[config.mk]
export PLATFORM = asap7
export DESIGN_NAME = mac_accumulator
export DESIGN_NICKNAME = d
export VERILOG_FILES = /design/src/rtl/mac_accumulator.sv
export SDC_FILE = /design/constraint.sdc
export NUM_CORES = 1
export LEC_CHECK = 0
export CAP_MARGIN = 0
export CORE_MARGIN = 1.5
export CORE_UTILIZATION = 65
export CORNER = BC
export DETAILED_ROUTE_END_ITERATION = 12
export DONT_BUFFER_PORTS = 1
export HOLD_SLACK_MARGIN = 10.0
export PLACE_DENSITY_LB_ADDON = 0.1
export REMOVE_ABC_BUFFERS = 1
export SLEW_MARGIN = 20
export SYNTH_ARGS = -nofsm -noshare
export SYNTH_HDL_FRONTEND = slang
export SYNTH_SLANG_ARGS = --single-unit
[constraint.sdc]
# times in ps, capacitances in fF
create_clock -name clk -period 590 [get_ports clk]
set_input_delay 29.5 -clock clk [delete_from_list [all_inputs] [get_ports clk]]
set_output_delay 29.5 -clock clk [all_outputs]
set_load 10 [all_outputs]
[src/rtl/mac_accumulator.sv]
// Streaming signed multiply-accumulate core: sums data*weight over a frame, hands the sum out.
// Optional `MAC_SAT_EN clamps every partial sum instead of wrapping it modulo 2^(2*WIDTH).
module mac_accumulator #(
  parameter int WIDTH     = 8,
  parameter int MAX_TERMS = 16,
  parameter int CNT_W     = 5
) (
  input  logic                 clk,
  input  logic                 rst,
  input  logic                 inValid,
  output logic                 inReady,
  input  logic [WIDTH-1:0]     dataIn,
  input  logic [WIDTH-1:0]     weightIn,
  input  logic                 inLast,
  output logic                 outValid,
  input  logic                 outReady,
  output logic [2*WIDTH-1:0]   accOut,
  output logic [CNT_W-1:0]     termCount
);

  localparam int AW = 2 * WIDTH;

  typedef enum logic [1:0] {
    IDLE  = 2'd0,
    ACCUM = 2'd1,
    DONE  = 2'd2
  } state_t;

  state_t              state_r;
  state_t              state_nxt_s;
  logic [AW-1:0]       acc_r;
  logic [CNT_W-1:0]    count_r;
  logic signed [AW-1:0] data_ext_s;
  logic signed [AW-1:0] weight_ext_s;
  logic signed [AW-1:0] prod_s;
  logic signed [AW-1:0] base_s;
  logic [AW-1:0]       acc_nxt_s;
  logic                beat_s;
  logic                frame_end_s;

`ifdef MAC_SAT_EN
  logic [AW:0]         sum_s;

  // Clamp a one-bit-overflow sum back into the signed AW-bit range.
  function automatic logic [AW-1:0] sat_reduce(input logic [AW:0] s);
    if (s[AW] != s[AW-1]) begin
      sat_reduce = s[AW] ? {1'b1, {(AW-1){1'b0}}} : {1'b0, {(AW-1){1'b1}}};
    end else begin
      sat_reduce = s[AW-1:0];
    end
  endfunction
`endif

  // Operands are sign-extended so the AW-bit product is exact.
  assign data_ext_s   = {{WIDTH{dataIn[WIDTH-1]}}, dataIn};
  assign weight_ext_s = {{WIDTH{weightIn[WIDTH-1]}}, weightIn};
  assign prod_s       = data_ext_s * weight_ext_s;
  assign base_s       = (state_r == ACCUM) ? acc_r : {AW{1'b0}};
  assign beat_s       = inValid & (state_r != DONE);
  assign frame_end_s  = inLast | (count_r == CNT_W'(MAX_TERMS - 1));

`ifdef MAC_SAT_EN
  assign sum_s     = {base_s[AW-1], base_s} + {prod_s[AW-1], prod_s};
  assign acc_nxt_s = sat_reduce(sum_s);
`else
  assign acc_nxt_s = base_s + prod_s;
`endif

  // State register.
  always_ff @(posedge clk or posedge rst) begin
    if (rst) begin
      state_r <= IDLE;
    end else begin
      state_r <= state_nxt_s;
    end
  end

  // Next-state decode.
  always_comb begin
    state_nxt_s = state_r;
    case (state_r)
      IDLE, ACCUM: begin
        if (beat_s) begin
          state_nxt_s = frame_end_s ? DONE : ACCUM;
        end else begin
          state_nxt_s = state_r;
        end
      end
      DONE: begin
        if (outReady) begin
          state_nxt_s = IDLE;
        end else begin
          state_nxt_s = DONE;
        end
      end
      default: state_nxt_s = IDLE;
    endcase
  end

  // Handshake outputs; inReady is held low for as long as reset is applied.
  always_comb begin
    inReady  = 1'b0;
    outValid = 1'b0;
    case (state_r)
      IDLE, ACCUM: begin
        inReady  = ~rst;
        outValid = 1'b0;
      end
      DONE: begin
        inReady  = 1'b0;
        outValid = 1'b1;
      end
      default: begin
        inReady  = 1'b0;
        outValid = 1'b0;
      end
    endcase
  end

  // Accumulator and beat counter.
  always_ff @(posedge clk or posedge rst) begin
    if (rst) begin
      acc_r   <= {AW{1'b0}};
      count_r <= {CNT_W{1'b0}};
    end else begin
      case (state_r)
        IDLE, ACCUM: begin
          if (beat_s) begin
            acc_r   <= acc_nxt_s;
            count_r <= count_r + CNT_W'(1);
          end
        end
        DONE: begin
          if (outReady) begin
            acc_r   <= {AW{1'b0}};
            count_r <= {CNT_W{1'b0}};
          end
        end
        default: begin
          acc_r   <= {AW{1'b0}};
          count_r <= {CNT_W{1'b0}};
        end
      endcase
    end
  end

  assign accOut    = acc_r;
  assign termCount = count_r;

endmodule

== Word level (Yosys, flattened, before mapping) ==
Cells that the tools add are included.
W data, S select, Z words.

* $add $sub $neg: 2
* Multipliers: 1
* Equality and inequality tests: 6
* Mux-type cells: 13
* Bitwise logic cells: 3
* Reductions and logical operators: 3

{| class="wikitable"
|+ Operators with widths
! kind !! count
|-
| $mux W16 || 3
|-
| $pmux W16 S2 || 1
|-
| $add A16 B16 Y16 || 1
|-
| $mul A8 B8 Y16 || 1
|-
| $mux W5 || 2
|-
| $pmux W5 S2 || 1
|-
| $mux W2 || 3
|-
| $ne A2 B2 Y1 const B || 3
|-
| $add A5 B1 Y5 const B || 1
|-
| $eq A5 B4 Y1 const B || 1
|-
| $pmux W2 S2 || 1
|-
| $eq A2 B1 Y1 const B || 1
|-
| $eq A2 B2 Y1 const B || 1
|-
| $logic_not A2 Y1 || 1
|-
| $mux W1 || 2
|-
| $reduce_and A2 Y1 || 1
|-
| $reduce_or A2 Y1 || 1
|-
| $and A1 B1 Y1 || 1
|-
| $not A1 Y1 || 1
|-
| $or A1 B1 Y1 || 1
|}

* Bits in registers: 23
* Input bits: 21
* Output and inout bits: 23

== Depth between registers and ports, before layout ==
Gate-level depths: netlist (run 1).

* Word-level depth: 5
* Gate-level depth with buffers: 19
* Gate-level depth less buffers: 18

== Least setup slack after synthesis (run 1) ==
OpenSTA, ideal clock, no wires.

* Path kind: register to register
* From: reg state_r[1]
* To: reg acc_r[13] (netlist: accOut[13])
* Library setup time: 15.0 ps
* Arrival time: 480.9 ps
* Path slack: 94.1 ps
* Stages on the path, launching flop included: 20
* Cells stage by stage: DFFASRHQNx1 BUFx6f BUFx2 AND3x1 FAx1 INVx1 FAx1 INVx1 FAx1 INVx1 FAx1 INVx1 FAx1 OR3x1 NAND2x1 OAI21x1 AO32x1 AO21x1 XOR2x2 AO32x1

* Word-level cells in the longest chain between the ends: 5

{| class="wikitable"
|+ RTL lines
! element !! RTL line !! text
|-
| start: declaration || 29 || <nowiki>state_t state_r;</nowiki>
|-
| start signal: assignment || 74 || <nowiki>state_r <= state_nxt_s;</nowiki>
|-
| $eq A2 B1 Y1 || 58, 126 ||
|-
| $mux W16 || 58 || <nowiki>assign base_s = (state_r == ACCUM) ? acc_r : {AW{1'b0}};</nowiki>
|-
| $add A16 B16 Y16 || 66 || <nowiki>assign acc_nxt_s = base_s + prod_s;</nowiki>
|-
| $mux W16 || 128 || <nowiki>if (beat_s) begin</nowiki>
|-
| $pmux W16 S2 || 126 || <nowiki>case (state_r)</nowiki>
|-
| end signal: assignment || 123 || <nowiki>acc_r <= {AW{1'b0}};</nowiki>
|-
| end signal: assignment || 129 || <nowiki>acc_r <= acc_nxt_s;</nowiki>
|-
| end signal: assignment || 135 || <nowiki>acc_r <= {AW{1'b0}};</nowiki>
|-
| end: declaration || 31 || <nowiki>logic [AW-1:0] acc_r;</nowiki>
|}

Several ways; a longest one is shown, not always the timed one. The select of a mux whose other input is x is not followed.
A chain may end at the register's enable or synchronous reset.

== Worst setup path after layout (run 1) ==
* From: reg state_r[1]
* To: reg acc_r[15] (netlist: accOut[15])

Same word-level chain as after synthesis.

==> flow_summary.ini, run 1 <==
[worst_setup_path]
cp_max_fo = 18
timing.critical_path.buf_inv = 3
r2r_setup_slack_ps = 65
r2r-start = state_r[1]
crit_start = state_r[1]
start_kind = register
critical_path_class = register to register
cpPeakStageDelay_ps = 90
cp.required_ps = 613
critical-path-slowest-cell = FAx1
arrival_ps = 548
crit_chain = BUFx3 > AND3x1 > AO21x1 > FAx1 > INVx1 > FAx1 > INVx1 > FAx1 > OAI21x1 > AO211x2 > AND4x2 > OR3x1 > AND3x2 > OR3x1 > AO32x1
crit_family = adder cells
crit_path_end_kind = register
crit_top_cell = FAx1

[place]
gp_congestion = 0.559
hpwl_um = 932
io_buffers = 0
placed_area_um2 = 59.6

[synthesis]
synthArstFlopShare = 1.00
synthDistinctLibCells = 38
synth_comb_area_leader = adder cells
synthXorXnorAreaFrac = 0.144
synth_compound_area_frac = 0.132
netlist_area_um2 = 58.4
syn_avg_cell_area_um2 = 0.120
ys_warn_count = 1
synth-seq-area-share = 0.149
ys.flop_type = DFFASRHQNx1
synthAdderAreaFrac = 0.238
yosys.area_share.simple = 0.218
syn_inst = 488
synth_seq_cells = 23

[drt]
routed-wl-m3_um = 601
route.m4.wl_um = 144
vias_per_cell = 6.97
drt_iter0_drc = 70
m2_length_um = 313
post-route-drc-count = 0
first_pass_iters = 4
antenna_left = 0
post_drt_wl_per_cell_um = 1.94
vias = 3966
drt_wl_total_mm = 1.10

[grt]
grt_pass1_wl_mm = 1.84
grt_pass1_vias = 3934
grt.overflow.total = 0
grt_start_max_net_pins = 25
grt_usage = 0.0912

[floorplan]
die_area_um2 = 156
row_count = 34
die_h_um = 12.5
core_um2 = 86.8
die_x_um = 12.5
boundaryPins = 44
start_util = 0.673

[finish]
fillers = 482
syn2layout_area_growth_pct = 3.15
num_antenna_cells = 0
final_common_cell = INVx1
layout_common_cells = INVx1, FAx1, AND2x2
fin_nets = 584
regArea_um2 = 8.72
drive_gt1_frac = 0.303
multi_input_area_um2 = 42.7
stdcell_area_um2 = 60.2

[clocking]
htree_levels = 1
post-cts-setup-buffer-count = 0
cts_max_path_buffers = 2
clk_pin_slew_ps = 28
cts_buffers = 3
tritoncts = built
worst_skew_pair.late_latency_ps = 36
cts.root.buffer_cell = BUFx2
cts.sinks = 23

[timing]
slew-limit-headroom = 0.526
fin_setup_tns_ps = 0
fin_skew_ps = 3.09
worstMarginPinSlew_ps = 152
rsz0062_at_grt = no
fin_crit_ps = 525
max_freq_mhz = 1900
post-route-period-util = 0.890
setup_violations = 0
finalHoldViolCount = 0
drv_slew = 0

[hold_path]
hp-start = outReady
min_path_type = primary input to register

[job]
cap_viol_max_count = 0

[pwr]
p_leak_nw = 39.6
power_density_nw_per_um2 = 17100
vdd_drop_max_mv = 5.04

[outcome]
status = completed
==> where the power goes <==
| group | total, W | internal [W] | switching [W] |
|---|---|---|---|
| Clock | 0.0000270 | 0.00000911 | 0.0000179 |
| Sequential | 0.000100 | 0.0000844 | 0.0000161 |
| Combinational | 0.000904 | 0.000439 | 0.000465 |
==> metal layers <==
metal | up-vias | part of all wire | global-route usage
M1 | 1374 | - | -
M2 | 2260 | 0.28 | 0.193
M3 | 286 | 0.55 | 0.205
M4 | 44 | 0.13 | 0.0234
M5 | 2 | 0.038 | 0.0177
M6 | 0 | 0.00091 | 0
M7 | - | 0 | 0
==> cell families after synthesis <==
group / Yosys count
buf+inv: 131
flops: 23
compound gates: 67
simple gates: 142
fa+ha+maj: 72
other cells: 1
xor+xnor: 52
==> sequential cells by signal (all words and copies together), names as in the netlist <==
name,count
accOut,16
termCount,5
state_r,2
==> through the flow <==
stage                util  hold WS [ps]  worst slack [ps]  cells  power [W]
floorplan               -          24.4              69.9    488   0.000942
global placement    0.687          26.8              71.7    560   0.000995
detailed placement  0.687          27.1              70.7    560    0.00100
CTS                 0.694          11.9              69.3    569    0.00103
global route        0.694          11.3              49.8    569    0.00107
finish              0.694          12.5              65.0    569    0.00103
==> worst reg2reg max path: stages (launching register included) <==
cell	delay (ps)
DFFASRHQNx1	69
BUFx3	34
AND3x1	36
AO21x1	22
FAx1	29
INVx1	12
FAx1	54
INVx1	15
FAx1	90
OAI21x1	26
AO211x2	28
AND4x2	29
OR3x1	16
AND3x2	23
OR3x1	12
AO32x1	17
==> Yosys cell counts (2+ instances only) <==
cell | instances | area, µm²
AO21x1 | 22 | 1.92
OAI21x1 | 11 | 1.28
INVx1 | 108 | 4.72
NOR2x1 | 16 | 1.40
FAx1 | 61 | 12.5
MAJx2 | 11 | 1.44
AO211x2 | 2 | 0.467
AND3x1 | 18 | 1.57
DFFASRHQNx1 | 23 | 8.72
OA21x2 | 5 | 0.510
OAI22x1 | 4 | 0.583
OR2x2 | 10 | 0.875
BUFx6f | 7 | 1.02
XNOR2x2 | 32 | 5.13
BUFx2 | 15 | 1.09
NAND2x1 | 17 | 1.49
AND2x2 | 57 | 4.99
AOI22x1 | 2 | 0.292
XOR2x2 | 16 | 2.57
AO32x1 | 14 | 1.63
OR3x1 | 15 | 1.31
AOI21x1 | 3 | 0.350
XNOR2x1 | 4 | 0.700
==> what timing repair did <==
| action | CTS | global route |
|---|---|---|
| gates resized for setup | 0 | 0 |
| endpoints found under the hold margin | 13 | 0 |
| hold buffers | 5 | 0 |
==> layout make-up <==
type	count	area share
clock buffer	4	0.00484
sequential	23	0.145
tie	23	0.0167
multi-input combinational	333	0.710
inverter	109	0.0794
timing repair buffer	9	0.0119
tap	68	0.0329
==> worst paths after layout <==
kind	to	depth (start not counted)
max	accOut[15]	15
min in group asynchronous	accOut[1]	1
min reg2reg	accOut[12]	1
max in group asynchronous	termCount[3]	1
max reg2reg	accOut[15]	15
min	state_r[1]	3
No activity file was read; power rests on OpenSTA's default activity.
==> run 2, diff against run 1 <==
- ABC_AREA: unset -> 1
==> flow_summary.ini, run 2 <==
[drt]
vias_per_cell = 6.22
antenna_left = 0
post-route-drc-count = 0
drt_wl_total_um = 967
post_drt_wl_per_cell_um = 1.65
vias = 3649
first_pass_iters = 4
drt_iter0_drc = 72

[timing]
max_freq_mhz = 2000
fin_setup_tns_ps = 0
fin_crit_ps = 500
rsz0062_at_grt = no
finalHoldViolCount = 0
setup_violations = 0
fin_skew_ps = 3.40
post-route-period-util = 0.847
worstMarginPinSlew_ps = 141
setup_ws_ps = 90.1
drv_slew = 0
slew-limit-headroom = 0.560

[floorplan]
die_x_um = 12.5
core_um2 = 86.8
boundaryPins = 44
die_area_um2 = 156
row_count = 34
die_h_um = 12.5
start_util = 0.675

[grt]
grt.overflow.total = 0
grt_pass1_vias = 3678
grt_pass1_wl_mm = 1.68
grt_start_max_net_pins = 24
grt_usage = 0.0814

[synthesis]
ys_top_cells_by_count = INVx1, FAx1, AND2x2
synthDistinctLibCells = 32
synth.most_common_cell = INVx1
ys_warn_count = 1
synth-seq-area-share = 0.149
syn_inst = 506
ys.flop_type = DFFASRHQNx1
syn_avg_cell_area_um2 = 0.116
synth_top_area_share = 0.212
post-synth-top-area-cell = FAx1
synth_seq_cells = 23
ys_top_cells_by_area = FAx1, DFFASRHQNx1, INVx1, AND2x2, XOR2x2
netlist_area_um2 = 58.6
synthArstFlopShare = 1.00

[finish]
largest_reg_flops = 16
multi_input_area_um2 = 42.2
fillers = 486
layout_common_cells = INVx1, FAx1, AND2x2
drive_gt1_frac = 0.250
num_antenna_cells = 0
fin_nets = 602
syn2layout_area_growth_pct = 3.28
final_common_cell = INVx1
regArea_um2 = 8.72

[pwr]
p_leak_nw = 39.5
power_density_nw_per_um2 = 16800
vdd_drop_max_mv = 6.17

[worst_setup_path]
start_kind = register
cp_max_fo = 16
r2r_setup_slack_ps = 90
cp.required_ps = 616
critical_path_class = register to register
arrival_ps = 525
crit_path_end_kind = register

[clocking]
clk_pin_slew_ps = 28
cts_max_path_buffers = 2
htree_levels = 1
worst_skew_pair.late_latency_ps = 36
tritoncts = built
cts.root.buffer_cell = BUFx2
cts_buffers = 3
cts.sinks = 23

[place]
dpl_worst_slack_ps = 93.9
gp_congestion = 0.545
io_buffers = 0
hpwl_um = 872

[job]
cap_viol_max_count = 0

[hold_path]
min_path_type = primary input to asynchronous set/reset pin

[outcome]
status = completed
[run 2: changes by cell type in the layout (fill, tap and decap cells not counted), moves of 7 or more]
cell,change
MAJx2,-10
OR3x1,-15
INVx1,+22
XOR2x1,+8
NOR2x1,+9
XNOR2x2,-23
NAND2x1,+12
OAI21x1,+7
XOR2x2,+14
[run 2: cell type report]
| class | instances | area share |
|---|---|---|
| clock buffers | 4 | 0.00482 |
| inverters | 133 | 0.0978 |
| multi-input cells | 330 | 0.697 |
| flip-flops and latches | 23 | 0.144 |
| well taps | 68 | 0.0328 |
| tie cells | 23 | 0.0166 |
| repair buffers | 6 | 0.00723 |
[run 2: stage by stage]
stage,hold slack (ps),utilization,total power (W),instance area [µm²],instances
after detailed placement,35.5,0.689,0.000993,59.8,577
after global placement,35.5,0.689,0.000984,59.8,577
after global routing,12.2,0.698,0.00106,60.5,587
after floorplan,34.9,-,0.000940,57.8,509
final,10.7,0.698,0.00102,60.5,587
after CTS,13.0,0.698,0.00102,60.5,587
[run 2: timing repair]
item,in CTS,in global routing
resized for setup,0,0
setup buffers,0,0
hold buffers,6,0
hold endpoints to repair,4,0
[run 2: metal layers]
layer | GRT usage | vias to the layer above | wire [µm]
M7 | 0 | - | 0
M6 | 0 | 0 | 0
M5 | 0.0129 | 0 | 31
M4 | 0.0190 | 30 | 97
M3 | 0.178 | 203 | 502
M2 | 0.182 | 2062 | 335
M1 | - | 1354 | -
[run 2: worst paths after layout]
check,start,depth (start not counted),endpoint
setup / recovery,state_r[0],19,accOut[13]
hold / removal,rst,1,termCount[3]
max in group asynchronous,rst,1,accOut[1]
hold reg to reg,accOut[5],1,accOut[5]
min in group clk,inLast,3,state_r[0]
setup reg to reg,state_r[0],19,accOut[13]
[run 2: power breakdown]
part	total (W)	switching, W	internal [W]
Combinational	0.000892	0.000512	0.000380
Sequential	0.0000969	0.0000121	0.0000848
Clock	0.0000267	0.0000176	0.00000911
[run 2: cells by family (layout without fill, tap and decap cells)]
kind of cell,Yosys count,in the layout,share of synthesized area
DFF,23,23,0.149
and+or+nand+nor,154,154,0.248
xor gates and xnor gates,48,48,0.134
buffers and inverters,152,143,0.131
other,1,23,0.000746
AOI/OAI and AO/OA,66,66,0.124
adders and majority gates,62,62,0.215
[run 2: critical path: stages (launching register included)]
cell and delay, ps:
DFFASRHQNx1 56, INVx1 44, AND3x1 32, FAx1 16
INVx1 14, FAx1 30, INVx1 14, FAx1 32
INVx1 15, FAx1 35, INVx1 14, FAx1 48
INVx1 18, XOR2x2 25, AO21x1 17, AOI21x1 14
OAI21x1 14, AO21x1 22, AND2x2 17, OAI21x1 8
==> run 3, diff against run 2 <==
- ABC_AREA: 1 -> 0
- CORE_UTILIZATION: 65 -> 59
- clock period: 590 -> 450 ps (I/O delays scaled with it)
==> flow_summary.ini, run 3 (synthesis gave the netlist of run 1 again) <==
[outcome]
status = complete, but fails checks
violations = setup timing

[worst_setup_path]
cp_max_fo = 3
critical_path_class = register to register
crit_top_cell = FAx1
cpPeakStageDelay_ps = 50
rr_endpoint = accOut[13]
crit_path_end_kind = register
r2r_cells = 18
critical-path-slowest-cell = DFFASRHQNx1
crit_family = adder cells
cp.required_ps = 476
r2r-start = state_r[0]
r2r_setup_slack_ps = -12
timing.critical_path.buf_inv = 5
start_kind = register
arrival_ps = 488
crit_chain = INVx2 > AND3x4 > FAx1 > INVx1 > FAx1 > INVx1 > FAx1 > INVx1 > FAx1 > INVx1 > FAx1 > OR3x1 > NAND2x1 > OAI21x1 > AO32x1 > AO21x1 > XOR2x2 > AO32x1

[finish]
largest_reg_flops = 16
finalNonFillerCells = 635
num_antenna_cells = 0
fin_nets = 646
layout_common_cells = INVx1, FAx1, BUFx3
fillers = 582
regArea_um2 = 8.72
syn2layout_area_growth_pct = 13.1
final_common_cell = INVx1
drive_gt1_frac = 0.387
multi_input_area_um2 = 43.0

[floorplan]
core_um2 = 96.6
row_count = 36
die_x_um = 12.9
boundaryPins = 44
die_h_um = 12.9
die_area_um2 = 168
start_util = 0.605

[drt]
vias_per_cell = 6.60
routed-wl-m3_um = 635
drt_wl_total_mm = 1.18
top_layer = M5
post_drt_wl_per_cell_um = 1.86
first_pass_iters = 2
m2_length_um = 381
post-route-drc-count = 0
drt_iter0_drc = 93
antenna_left = 0
route.m4.wl_um = 120
vias = 4188

[clocking]
tritoncts = built
cts_max_path_buffers = 2
cts.sinks = 23
htree_levels = 1
cts_buffers = 3
clk_pin_slew_ps = 30
worst_skew_pair.late_latency_ps = 37
cts.root.buffer_cell = BUFx2

[place]
dp.cells = 615
hpwl_um = 994
gp_congestion = 0.562
io_buffers = 0

[grt]
grt_pass1_vias = 4246
grt_pass1_wl_mm = 2.00
grt_usage = 0.0903
grt.overflow.total = 0
grt_start_max_net_pins = 25

[timing]
slew-limit-headroom = 0.527
fin_skew_ps = 3.15
setup_violations = 4
finalHoldViolCount = 0
rsz0062_at_grt = yes
drv_slew = 0
fin_crit_ps = 462
setup_ws_ps = -11.9
post-route-period-util = 1.03
worstMarginPinSlew_ps = 151
max_freq_mhz = 2160

[pwr]
power_density_nw_per_um2 = 23600
p_leak_nw = 44.6
vdd_drop_max_mv = 11.6
p_comb_frac = 0.892
clockPowerShare = 0.023
power_frac_seq = 0.084
switchingPower_w = 0.000698
sw_frac_of_total = 0.447
p_int_w = 0.000862
finalPower_w = 0.00156

[hold_path]
min_path_type = primary input to register
hold_end = state_r[1]
hp-start = inLast
min_path_cells = 3

[job]
cap_viol_max_count = 0
[run 3: cell types whose count changed in the layout (fill, tap and decap cells not counted), sizes merged, moves of 6 or more]
cell   before  now
AO22        6    0
OR3         0   16
INV       133  109
NOR2       27   16
NAND2      35   17
XOR2       38   16
XNOR2      10   36
OAI21      18   11
MAJ         1   11
AOI21       9    3
BUF        10   75
[run 3: worst reg2reg max path, delay by kind of cell, from the launching register on]
family | cells | stage delay [ps]
fa+ha+maj | 5 | 165
compound gates | 4 | 76
simple gates | 3 | 70
buf+inv | 5 | 67
flops | 1 | 50
xor+xnor | 1 | 24
[run 3: cell type report]
cell class | instances | area share
inverter | 109 | 0.0728
timing repair buffer | 71 | 0.0929
multi-input combinational | 333 | 0.651
tap | 72 | 0.0318
clock buffer | 4 | 0.00442
sequential | 23 | 0.132
tie | 23 | 0.0152
[run 3: power groups by stage]
stage	clock (W)	sequential, W	combinational [W]
2_1_floorplan	0	0.000134	0.00110
3_3_place_gp	0	0.000133	0.00134
3_5_place_dp	0	0.000133	0.00135
4_1_cts	0.0000364	0.000131	0.00138
5_1_grt	0.0000378	0.000133	0.00145
6_report	0.0000364	0.000131	0.00139
[run 3: per-layer routing]
metal  vias up  GRT usage
M7           -          0
M6           0          0
M5           0     0.0164
M4          40     0.0169
M3         261      0.203
M2        2391      0.199
M1        1496          -
[run 3: worst max-delay path by stage]
| stage | start | endpoint | depth (start not counted) | slack, ps |
|---|---|---|---|---|
| after floorplan | state_r[0] | accOut[13] | 18 | -70 |
| after CTS | state_r[0] | accOut[13] | 18 | -15 |
| final | state_r[0] | accOut[13] | 18 | -12 |
| after global routing | state_r[0] | accOut[13] | 18 | -34 |
| after detailed placement | state_r[0] | accOut[13] | 18 | -29 |
| after global placement | state_r[0] | accOut[13] | 18 | -25 |
[run 3: timing repair]
action	in CTS	in global routing
gates cloned	0	0
setup buffers	4	4
endpoints found under the setup margin	7	7
pin swaps	18	14
hold buffers	9	0
gates resized for setup	4	1
hold endpoints to repair	37	0
[run 3: stage by stage]
step | utilization | setup TNS (ps) | instance area [µm²] | setup slack (ps) | hold WS (ps)
after floorplan | - | -360 | 57.3 | -70.1 | 17.4
after global placement | 0.665 | -78.9 | 64.2 | -24.9 | 20.7
after detailed placement | 0.665 | -104 | 64.2 | -29.2 | 20.9
after CTS | 0.681 | -36.6 | 65.8 | -15.5 | 12.8
after global routing | 0.684 | -146 | 66.0 | -33.7 | 12.8
final | 0.684 | -29.7 | 66.0 | -11.9 | 12.5
